$ cat src/rtl/tiny16_pkg.sv
// rtl/tiny16_pkg.sv - shared tiny16 constants: opcodes, register indices, in_sel codes, sequencer states
// Purpose: single source of encodings used by the register file, the control
//          sequencer and the future ALU.
// Ports:   none (package).
package tiny16_pkg;

  // Opcode field [15:12]
  localparam logic [3:0] OP_NOP  = 4'h0;
  localparam logic [3:0] OP_MOV  = 4'h1;
  localparam logic [3:0] OP_LDL  = 4'h2;
  localparam logic [3:0] OP_LDU  = 4'h3;
  localparam logic [3:0] OP_PUSH = 4'h4;
  localparam logic [3:0] OP_POP  = 4'h5;
  localparam logic [3:0] OP_CALL = 4'h6;
  localparam logic [3:0] OP_HALT = 4'hF;

  // Register-file indices with fixed roles
  localparam logic [3:0] REG_PC = 4'd1;
  localparam logic [3:0] REG_SP = 4'd2;
  localparam logic [3:0] REG_BA = 4'd3;
  localparam logic [3:0] REG_RA = 4'd4;

  // Register-file input mux encodings
  localparam logic [1:0] IN_SEL_SRC = 2'd0;
  localparam logic [1:0] IN_SEL_IMM = 2'd1;
  localparam logic [1:0] IN_SEL_MEM = 2'd2;

  typedef enum logic [2:0] {
    ST_FETCH    = 3'd0,
    ST_EXEC     = 3'd1,
    ST_CALL2    = 3'd2,
    ST_PUSH_MEM = 3'd3,
    ST_POP_MEM  = 3'd4,
    ST_HALT     = 3'd5
  } seq_state_e;

  typedef enum logic [2:0] {
    CLS_NOP  = 3'd0,
    CLS_MOV  = 3'd1,
    CLS_LDL  = 3'd2,
    CLS_LDU  = 3'd3,
    CLS_PUSH = 3'd4,
    CLS_POP  = 3'd5,
    CLS_CALL = 3'd6,
    CLS_HALT = 3'd7
  } op_class_e;

endpackage

$ cat src/rtl/regfile_seq_decode.sv
// rtl/regfile_seq_decode.sv - combinational instruction-register decode for regfile_seq
// Purpose: map the latched instruction word to an opcode class and extract the
//          dst/src register fields. With TINY16_STACK_EN undefined, PUSH, POP
//          and CALL decode as NOP.
// Ports:   ir_i       - latched instruction word
//          op_class_o - opcode class
//          dst_o      - IR[11:8] destination register index
//          src_o      - IR[7:4] source register index
module regfile_seq_decode
  import tiny16_pkg::*;
(
  input  logic [15:0] ir_i,
  output op_class_e   op_class_o,
  output logic [3:0]  dst_o,
  output logic [3:0]  src_o
);

  // Low nibble of imm8 is consumed by the register file, not by the sequencer.
  logic unused_imm_lo;
  assign unused_imm_lo = ^ir_i[3:0];

  assign dst_o = ir_i[11:8];
  assign src_o = ir_i[7:4];

  always_comb begin
    op_class_o = CLS_NOP;
    case (ir_i[15:12])
      OP_MOV:  op_class_o = CLS_MOV;
      OP_LDL:  op_class_o = CLS_LDL;
      OP_LDU:  op_class_o = CLS_LDU;
`ifdef TINY16_STACK_EN
      OP_PUSH: op_class_o = CLS_PUSH;
      OP_POP:  op_class_o = CLS_POP;
      OP_CALL: op_class_o = CLS_CALL;
`endif
      OP_HALT: op_class_o = CLS_HALT;
      default: op_class_o = CLS_NOP;
    endcase
  end

endmodule

$ cat src/rtl/regfile_seq.sv
// rtl/regfile_seq.sv - tiny16 multi-cycle register-file control sequencer
// Purpose: fetch instructions over a req/ack memory port, latch them into IR
//          and drive every register-file control line. Stack operations
//          (PUSH/POP/CALL) are compiled only when TINY16_STACK_EN is defined.
// Ports:   clk, rst_n          - clock, asynchronous active-low reset
//          mem_rdata, mem_ack  - memory read data (instruction / POP data), completion
//          mem_req, mem_we     - memory request and write qualifier
//          addr_sel            - 0 = PC, 1 = SP address source
//          src_sel, dst_sel    - register-file read / write selects
//          in_en, up_en, lo_en - full / upper-byte / lower-byte write enables
//          in_sel              - register-file input mux select
//          pc_inc, sp_inc, sp_dec - single-cycle step strobes
//          halted              - HALT has executed
module regfile_seq
  import tiny16_pkg::*;
#(
  parameter int SP_ADDR_EN_DEFAULT = 1
) (
  input  logic        clk,
  input  logic        rst_n,
  input  logic [15:0] mem_rdata,
  input  logic        mem_ack,
  output logic        mem_req,
  output logic        mem_we,
  output logic        addr_sel,
  output logic [3:0]  src_sel,
  output logic [3:0]  dst_sel,
  output logic        in_en,
  output logic        up_en,
  output logic        lo_en,
  output logic [1:0]  in_sel,
  output logic        pc_inc,
  output logic        sp_inc,
  output logic        sp_dec,
  output logic        halted
);

  localparam logic SP_ADDR_EN = (SP_ADDR_EN_DEFAULT != 0);

  seq_state_e  state_q, state_d;
  logic [15:0] ir_q, ir_d;
  op_class_e   op_class;
  logic [3:0]  ir_dst, ir_src;
  logic        stack_phase;

  regfile_seq_decode u_decode (
    .ir_i       (ir_q),
    .op_class_o (op_class),
    .dst_o      (ir_dst),
    .src_o      (ir_src)
  );

  // Next state and IR capture
  always_comb begin
    state_d = state_q;
    ir_d    = ir_q;
    case (state_q)
      ST_FETCH: begin
        if (mem_ack) begin
          ir_d    = mem_rdata;
          state_d = ST_EXEC;
        end
      end
      ST_EXEC: begin
        case (op_class)
`ifdef TINY16_STACK_EN
          CLS_CALL: state_d = ST_CALL2;
          CLS_PUSH: state_d = ST_PUSH_MEM;
          CLS_POP:  state_d = ST_POP_MEM;
`endif
          CLS_HALT: state_d = ST_HALT;
          default:  state_d = ST_FETCH;
        endcase
      end
`ifdef TINY16_STACK_EN
      ST_CALL2:    state_d = ST_FETCH;
      ST_PUSH_MEM: if (mem_ack) state_d = ST_FETCH;
      ST_POP_MEM:  if (mem_ack) state_d = ST_FETCH;
`endif
      ST_HALT:     state_d = ST_HALT;
      default:     state_d = ST_FETCH;
    endcase
  end

  always_ff @(posedge clk or negedge rst_n) begin
    if (!rst_n) begin
      state_q <= ST_FETCH;
      ir_q    <= 16'h0000;
    end else begin
      state_q <= state_d;
      ir_q    <= ir_d;
    end
  end

  // Output decode. Everything is gated by rst_n so that an asserted reset
  // drops mem_req (and ignores a stray mem_ack) before the next clock edge.
  always_comb begin
    mem_req     = 1'b0;
    mem_we      = 1'b0;
    stack_phase = 1'b0;
    src_sel     = ir_src;
    dst_sel     = ir_dst;
    in_en       = 1'b0;
    up_en       = 1'b0;
    lo_en       = 1'b0;
    in_sel      = IN_SEL_SRC;
    pc_inc      = 1'b0;
    sp_inc      = 1'b0;
    sp_dec      = 1'b0;
    halted      = 1'b0;
    if (rst_n) begin
      case (state_q)
        ST_FETCH: begin
          mem_req = 1'b1;
          pc_inc  = mem_ack;
        end
        ST_EXEC: begin
          case (op_class)
            CLS_MOV: in_en = 1'b1;
            CLS_LDL: begin
              in_sel = IN_SEL_IMM;
              lo_en  = 1'b1;
            end
            CLS_LDU: begin
              in_sel = IN_SEL_IMM;
              up_en  = 1'b1;
            end
`ifdef TINY16_STACK_EN
            CLS_CALL: begin
              src_sel = REG_PC;
              dst_sel = REG_RA;
              in_en   = 1'b1;
            end
            CLS_PUSH: sp_dec = 1'b1;
`endif
            default: ;
          endcase
        end
`ifdef TINY16_STACK_EN
        ST_CALL2: begin
          src_sel = REG_BA;
          dst_sel = REG_PC;
          in_en   = 1'b1;
        end
        ST_PUSH_MEM: begin
          mem_req     = 1'b1;
          mem_we      = 1'b1;
          stack_phase = 1'b1;
        end
        ST_POP_MEM: begin
          mem_req     = 1'b1;
          stack_phase = 1'b1;
          // POP data is written in the ack cycle, together with the SP step.
          if (mem_ack) begin
            in_sel = IN_SEL_MEM;
            in_en  = 1'b1;
            sp_inc = 1'b1;
          end
        end
`endif
        ST_HALT: halted = 1'b1;
        default: ;
      endcase
    end
  end

  // Stack phases always sequence; only the address source honours the parameter.
  assign addr_sel = stack_phase & SP_ADDR_EN;

endmodule

$ cat config.mk
export PLATFORM = asap7
export DESIGN_NAME = regfile_seq
export DESIGN_NICKNAME = d
export VERILOG_FILES = /design/src/rtl/tiny16_pkg.sv /design/src/rtl/regfile_seq_decode.sv /design/src/rtl/regfile_seq.sv
export SDC_FILE = /design/constraint.sdc
export NUM_CORES = 1
export LEC_CHECK = 0
export BUFFER_PORTS_ARGS = -buffer_cell BUFx2_ASAP7_75t_R
export CAP_MARGIN = 40
export CORE_UTILIZATION = 40
export CORNER = WC
export DETAILED_ROUTE_END_ITERATION = 6
export GPL_ROUTABILITY_DRIVEN = 0
export PLACE_DENSITY = 0.79
export SYNTH_ARGS = -nofsm -noshare
export SYNTH_HDL_FRONTEND = slang
export SYNTH_SLANG_ARGS = --single-unit
$ cat constraint.sdc
# times in ps, capacitances in fF
create_clock -name clk -period 255 [get_ports clk]
set_input_delay 25.5 -clock clk [delete_from_list [all_inputs] [get_ports clk]]
set_output_delay 25.5 -clock clk [all_outputs]
set_load 5 [all_outputs]
Word-level counts from Yosys, hierarchy flattened
Cells that the tools add are included.
Word-level totals
  word-level logic and storage cells: 38
  input bits: 19
  output and inout bits: 20
  bits in registers: 19
Operators by class
  mux-type cells: 22
  reductions and logical operators: 3
  eq/ne operators: 11
Operators by type and width (number)
  $mux W1: 18
  $pmux W3 S4: 1
  $pmux W3 S3: 1
  $eq A4 B2 Y1 const B: 2
  $eq A3 B1 Y1 const B: 2
  $eq A3 B2 Y1 const B: 2
  $eq A3 B3 Y1 const B: 2
  $mux W3: 2
  $eq A4 B1 Y1 const B: 1
  $eq A4 B4 Y1 const B: 1
  $logic_not A3 Y1: 1
  $ne A2 B2 Y1 const B: 1
  $reduce_and A2 Y1: 1
  $reduce_or A2 Y1: 1

Depth between registers and ports, before layout
Gate-level depths: netlist (run 1).
  depth after elaboration: 7
  depth in mapped cells: 5
  gate-level depth less buffers: 3

Hierarchy
Synthesis (run 1) repeated with hierarchy kept, for this count alone.
Second synthesis, totals
  cell total of the unflattened synthesis: 109
  area total of the unflattened synthesis: 14.376 um^2
By module, submodules not included
  regfile_seq: instances 1, seq. area each 6.823 um^2, area each 13.253 um^2, cells an instance 96
  regfile_seq_decode: instances 1, seq. area each 0.000 um^2, area each 1.123 um^2, cells an instance 13

Least setup slack after synthesis (run 1)
Ideal clock, no wire load.
  path kind: reg-to-output
  from: register state_q[2]
  to: output port lo_en
  slack: -48.2 ps
  path buffers: 1
  stages on the path, launching flop included: 5
  arrival: 277.7 ps
  cell sequence: DFFASRHQNx1 -> AND3x1 -> AND4x1 -> BUFx6f -> AND2x2
Between the ends
  longest elaborated chain between the ends: 3
RTL lines
  start, declared: line regfile_seq.sv:40  | seq_state_e state_q, state_d;
  start signal, assigned: line regfile_seq.sv:90  | state_q <= state_d;
  $eq A3 B1 Y1: line regfile_seq.sv:112  | case (state_q)
  $mux W1: line regfile_seq.sv:112
  $mux W1: line regfile_seq.sv:111  | if (rst_n) begin
  end, declared: line regfile_seq.sv:30  | output logic lo_en,
No other way between the ends.

Final worst setup path (run 1)
  from: register state_q[2]
  to: output port up_en
Between the ends
  longest elaborated chain between the ends: 3
RTL lines
  $eq A3 B1 Y1: line regfile_seq.sv:112
  $mux W1: line regfile_seq.sv:112
  $mux W1: line regfile_seq.sv:111
  end, declared: line regfile_seq.sv:29  | output logic up_en,
No other way between the ends.

==> results.yml, run 1 <==
worst_setup_path:
  worstSetupPathType: "reg2out"
  crit-reg2reg-launch: "state_q[2]"
  rr_endpoint: "ir_q[12]"
  cp_cell_sequence: "AND3x1 > AND4x2 > AND2x4 > BUFx6f"
  rrSetupSlack_ps: -52
  critPathCaptureType: "primary output"
  timing.critical_path.slowest_stage_cell: "DFFASRHQNx1"
  worstRegToRegCells: 5
  crit_cells: 4
  timing.critical_path.required_ps: 230
  worst_path_dominant_cell_family: "simple AND/OR/NAND/NOR gates"
  critical_path_peak_fanout: 3
  timing.critical_path.slowest_cell_delay_ps: 102
  worst-endpoint-arrival_ps: 333
  crit_path_start_kind: "flip-flop"
  timing.critical_path.buf_inv: 1
pwr:
  irDropWorstVdd_mv: 4.98
  switching_share_pct: 35.7
  power_density_nw_per_um2: 9970
  cell_internal_power_dissipation_uw: 115
  switchingPower_uw: 64.2
  power.clock.fraction_pct: 19.8
  power.leakage_uw: 0.216
  p_seq_share_pct: 32.9
  power.combinational.fraction_pct: 47.3
cells_and_area:
  fraction_of_layout_cells_with_a_size_suffix_above_1_pct: 57.5
  fill_cells: 141
  fin_cells: 189
  antenna_cells_inserted: 0
  finalCoreUtilization_pct: 72.2
  layout-area-overhead-vs-synth_pct: 66.0
  final_nets: 173
yosys:
  postSynthAreaPerCell_um2: 0.132
  synth_seq_cells: 14
  synth_area_leaders: "DFFASRHQNx1, AO21x1, NOR2x1"
  synth_cell_type_count: 16
  largest_area_contributor_in_the_synthesized_netlist: "DFFASRHQNx1"
  synthesized_cell_area_um2: 10.8
  synth_seq_area_share_pct: 48.9
  yosysTopAreaCellShare_pct: 48.9
  synthesis.instances: 82
  ys.warnings.count: 1
min_path:
  hp-class: "in2async"
outcome:
  violations: "negative hold slack, negative setup slack"
  run_status: "finished with violations"
grt:
  grt.total_usage_pct: 5.92
  grt_pass1_wl_um: 383
  overflow: 0
  vias_in_the_first_global_route: 901
  grt_start_max_net_pins: 15
timing:
  finalHoldViolations: 8
  final_max_slew_viol_count: 0
  timing.slew.headroom_pct: 71.6
  tightest_slew_ps: 90.7
  fmax_mhz: 2790
  finalCritPeriodShare_pct: 141
  rsz0062_at_grt: "yes"
  sum_of_negative_setup_slack_ps: -1210
  finalCriticalPeriod_ps: 359
  postLayoutSetupSlackWorst_ps: -104
  clock_skew_ps: 5.21
  fin_hold_ws_ps: -0.711
  timing.final.setup_violations: 20
floorplan:
  row_count: 18
  floorplan.die.height_um: 7.21
  design.die.area_um2: 51.9
  die_width_um: 7.21
  core_um2: 24.9
  io-pin-count: 39
  start_util_pct: 43.5
detailed_routing:
  routed_wl_um: 241
  detailedRoute.firstPassIterationCount: 2
  post-route-drc-count: 0
  routedWlPerCell_um: 1.28
  postRouteAntennaNets: 0
  detailroute.via_count: 869
  drt-vias-per-instance: 4.60
  drt_first_iter_violations: 12
cts:
  clock_sink_count: 14
  h-tree-depth: 1
  cts-buffers-inserted: 3
  tritoncts: "done"
  ctsLongestPathBuffers: 2
  clkLatencyLatePin_ps: 62
  ctsRootBufferMaster: "BUFx2"
  clock_slew_at_the_register_clock_pins_of_the_worst_setup_and_hold_paths_ps: 40
placement:
  dp_slack_ps: -42.9
  post-place-cells: 158
  detailed_place_hpwl_um: 163
  port_buffers: 29
flow_run:
  cap_viol_max_count: 0
## worst max path at each step
stage / from / to / slack, ps
2_1_floorplan: state_q[2] / lo_en / -37
3_3_place_gp: state_q[2] / lo_en / -35
3_5_place_dp: state_q[2] / up_en / -43
4_1_cts: state_q[2] / up_en / -100
5_1_grt: state_q[2] / up_en / -112
6_report: state_q[2] / up_en / -104
## cells by family after synthesis
family | synth area share, %
buffers and inverters | 19.8
and+or+nand+nor | 19.8
other | 0.806
DFF | 48.9
AOI/OAI and AO/OA | 10.8
## Yosys cell counts
master,number
AND2x2,4
AND3x1,4
AND4x1,2
AO21x1,12
AOI21x1,1
BUFx12f,1
BUFx2,13
BUFx5,1
BUFx6f,2
DFFASRHQNx1,14
INVx1,12
NOR2x1,12
OR2x2,1
OR4x1,1
TIEHIx1,1
TIELOx1,1
## layer usage
metal  wire [um]  track usage, %  vias up  part of all wire, %
M1             -               -      360                    -
M2            75            9.47      449                   31
M3           125            13.2       50                   52
M4            33            4.34       10                   14
M5             7            1.84        0                  2.9
M6             0               0        0                    0
M7             0               0        -                    0
## cell usage in the layout (no fill, tap or decap), drive strengths merged
| master | n |
|---|---|
| TIEHI | 14 |
| OR4 | 1 |
| AO21 | 12 |
| AND4 | 2 |
| INV | 12 |
| DFFASRHQN | 14 |
| OR2 | 1 |
| AND2 | 4 |
| BUF | 71 |
| AND3 | 4 |
| AOI21 | 1 |
| NOR2 | 12 |
| TIELO | 5 |
## through the flow
step	instance area (um2)	total power (uW)
2_1_floorplan	12.2	116
4_1_cts	17.2	172
5_1_grt	18.0	185
6_report	18.0	180
3_5_place_dp	14.5	125
3_3_place_gp	14.5	123
## repair_timing
item | in CTS | in global routing
hold endpoints to repair | 12 | 0
pin swaps | 5 | 7
gates resized for setup | 23 | 21
cloned | 1 | 0
hold buffers | 12 | 0
setup endpoints to repair | 28 | 28
setup buffers | 12 | 7
## worst reg2reg max path, stage by stage (launching register included)
cell and delay [ps]:
DFFASRHQNx1 109, BUFx2 43, AND3x4 51, BUFx6f 38, NOR2x1 17, AO21x1 25
## layout make-up
cell class	instances	area, um2	area share [%]
Timing Repair Buffer	67	5.89	32.7
Sequential cell	14	5.31	29.5
Multi-Input combinational cell	37	3.98	22.1
Tap cell	36	1.05	5.83
Tie cell	19	0.831	4.62
Inverter	12	0.554	3.08
Clock buffer	4	0.394	2.19
## registers in the layout, summed over array words and instances (netlist names)
signal,flops
state_q,2
ir_q,12
## power by group through the flow
stage	Sequential, uW	Clock (uW)	Combinational (uW)
finish	59.0	35.6	84.9
global route	59.5	37.5	88.4
CTS	58.8	35.7	77.2
detailed placement	62.7	0	61.9
global placement	62.4	0	60.9
floorplan	63.1	0	52.7
Note: power is estimated with default switching activity, not from simulation.
==> inputs of run 2 (changes only) <==
- ABC_AREA: not set -> 1
- PLACE_DENSITY: 0.79 -> 0.78
==> run 2 against run 1 <==
Effect of this change:
- power rose by 2.1%
- register-to-register slack worse by 12 ps
- wire length increased by 2.9%
- sequential power shrank 4.4%
- count of clock-buffer cells in the layout unchanged
- the run ends with negative setup slack unresolved
==> results.yml, run 2 <==
grt:
  grt.total_usage_pct: 5.72
  grt_start_max_net_pins: 15
  grt_pass1_wl_um: 424
  overflow: 0
  vias_in_the_first_global_route: 1012
yosys:
  ys.warnings.count: 1
  largest_area_contributor_in_the_synthesized_netlist: "DFFASRHQNx1"
  postSynthAreaPerCell_um2: 0.126
  yosys_most_used_dff: "DFFASRHQNx1"
  synth_seq_area_share_pct: 42.4
  synth_cell_type_count: 16
  synth_seq_cells: 14
  ys_async_sr_fraction_pct: 100
  synth_comb_area_leader: "simple AND/OR/NAND/NOR gates"
  synth_compound_gate_area_share_pct: 14.5
  synthAdderAreaFrac_pct: 0
  synth_area_leaders: "DFFASRHQNx1, OAI21x1, INVx1"
  synth.most_common_cell: "INVx1"
  synth.cells.most_frequent: "INVx1, DFFASRHQNx1, BUFx2, OAI21x1, NOR2x1"
  synthesized_cell_area_um2: 12.5
  yosys.area_share.xor_xnor_pct: 0
  synthesis.instances: 99
  yosys.area_share.simple_pct: 22.5
  yosysTopAreaCellShare_pct: 42.4
cells_and_area:
  reg.largest.list: "ir_q: 12 flops, state_q: 2 flops"
  finalCoreUtilization_pct: 69.3
  antenna_cells_inserted: 0
  max_reg_flops: 12
  most_flops_register: "ir_q"
  final_nets: 193
  final_common_cell: "BUFx2"
  fin_cells: 213
  sequential_cell_area_um2: 5.31
  fill_cells: 167
  layout-area-overhead-vs-synth_pct: 66.3
  multi_input_comb_area_um2: 5.19
  mostFrequentLayoutCells: "BUFx2, INVx1, DFFASRHQNx1, TIEHIx1, OAI21x1"
  fraction_of_layout_cells_with_a_size_suffix_above_1_pct: 58.4
worst_setup_path:
  crit_top_cell: "BUFx6f"
  cp_cell_sequence: "AND2x4 > NAND2x2 > BUFx6f > NOR2x2 > BUFx6f"
  crit_start: "state_q[0]"
  worst_path_dominant_cell_family: "flip-flops"
  worstSetupPathType: "reg2out"
  worstRegToRegCells: 6
  critPathCaptureType: "primary output"
  critical_path_peak_fanout: 4
  crit_path_start_kind: "flip-flop"
  cp-endpoint: "pc_inc"
  rr_endpoint: "ir_q[9]"
  crit-reg2reg-launch: "state_q[0]"
  timing.critical_path.required_ps: 230
  crit_cells: 5
  timing.critical_path.buf_inv: 2
  timing.critical_path.slowest_cell_delay_ps: 126
  worst-endpoint-arrival_ps: 330
  rrSetupSlack_ps: -64
  timing.critical_path.slowest_stage_cell: "DFFASRHQNx1"
cts:
  clock_sink_count: 14
  clkLatencyLatePin_ps: 62
  ctsLongestPathBuffers: 2
  cts-buffers-inserted: 3
  ctsRootBufferMaster: "BUFx2"
  tritoncts: "done"
  h-tree-depth: 1
  clock_slew_at_the_register_clock_pins_of_the_worst_setup_and_hold_paths_ps: 39
placement:
  port_buffers: 29
  detailed_place_hpwl_um: 178
  post-place-cells: 183
detailed_routing:
  detail_route.wirelength.m2_um: 78
  m4_wirelength_um: 23
  routed_wl_um: 248
  postRouteAntennaNets: 0
  detailroute.via_count: 992
  post-route-drc-count: 0
  detailedRoute.firstPassIterationCount: 3
  detailroute.wirelength.m3_um: 133
  routedWlPerCell_um: 1.16
  drt_first_iter_violations: 16
  drt-vias-per-instance: 4.66
timing:
  final_max_slew_viol_count: 0
  timing.final.setup_violations: 20
  finalCritPeriodShare_pct: 139
  postLayoutSetupSlackWorst_ps: -100
  timing.slew.headroom_pct: 70.0
  fin_hold_ws_ps: 9.48
  rsz0062_at_grt: "yes"
  fmax_mhz: 2810
  clock_skew_ps: 4.62
  tightest_slew_ps: 95.9
  sum_of_negative_setup_slack_ps: -1391
  finalCriticalPeriod_ps: 355
  finalHoldViolations: 0
pwr:
  power.leakage_uw: 0.242
  irDropWorstVdd_mv: 5.14
  power_density_nw_per_um2: 8810
flow_run:
  cap_viol_max_count: 0
floorplan:
  floorplan.die.height_um: 7.59
  die_width_um: 7.59
  core_um2: 30.0
  io-pin-count: 39
  start_util_pct: 41.7
  design.die.area_um2: 57.6
  row_count: 20
outcome:
  violations: "negative setup slack"
  run_status: "finished with violations"
min_path:
  hp-class: "in2reg"
  hp-start: "mem_rdata[8]"
==> run 2: cell count changes after synthesis, moves of 2 or more <==
cell / change
AND2x2: -4
AND4x1: -2
AO21x1: -10
INVx1: +14
NAND2x1: +5
NAND2x2: +7
NOR2x1: -4
OAI21x1: +13
==> run 2: metrics by stage <==
| step | total power [uW] | instance area, um2 | worst slack, ps |
|---|---|---|---|
| 2_1_floorplan | 111 | 13.4 | -53.1 |
| 3_3_place_gp | 121 | 16.4 | -33.9 |
| 3_5_place_dp | 122 | 16.4 | -38.9 |
| 4_1_cts | 174 | 19.6 | -101 |
| 5_1_grt | 191 | 20.8 | -117 |
| 6_report | 183 | 20.8 | -100 |
==> run 2: tightest hold or removal path, delay by kind of cell <==
kind	cells	cell delay, ps
buffers and inverters	3	62
AO/OA/AOI/OAI	1	12
==> run 2: worst min path at each step <==
stage | endpoint | slack [ps] | cells past startpoint
6_report | ir_q[8] | 9 | 4
5_1_grt | ir_q[4] | 4 | 4
4_1_cts | ir_q[14] | 0.3 | 3
3_5_place_dp | ir_q[8] | 57 | 3
3_3_place_gp | ir_q[9] | 57 | 3
2_1_floorplan | ir_q[10] | -3 | 0
==> run 2: timing repair <==
action,CTS,global route
hold buffers,13,1
pin swaps,12,8
hold endpoints to repair,26,1
gates cloned,1,0
setup buffers,3,8
endpoints found under the setup margin,26,28
gates resized for setup,53,12
==> run 2: cells by family (layout without fill, tap and decap cells) <==
family	Yosys count	after routing
compound gates	16	16
buf+inv	41	98
flops	14	14
other cells	2	19
simple gates	26	26
==> run 2: area by class of cell <==
type,instances,area share (%)
clock buffers,4,1.89
tie cells,19,3.99
well taps,40,5.61
repair buffers,68,31.8
multi-input cells,42,24.9
inverters,26,6.24
flip-flops and latches,14,25.5
==> run 2: layer usage <==
layer	track usage (%)	up-vias	part of all wire, %
M7	0	-	0
M6	0	0	0
M5	2.55	0	4.8
M4	2.92	18	9.3
M3	12.6	50	54
M2	9.84	522	31
M1	-	402	-
==> run 2: power breakdown <==
part           switching [uW]  internal [uW]
clock network            15.9           19.7
registers                5.32           51.0
logic                    48.6           42.5
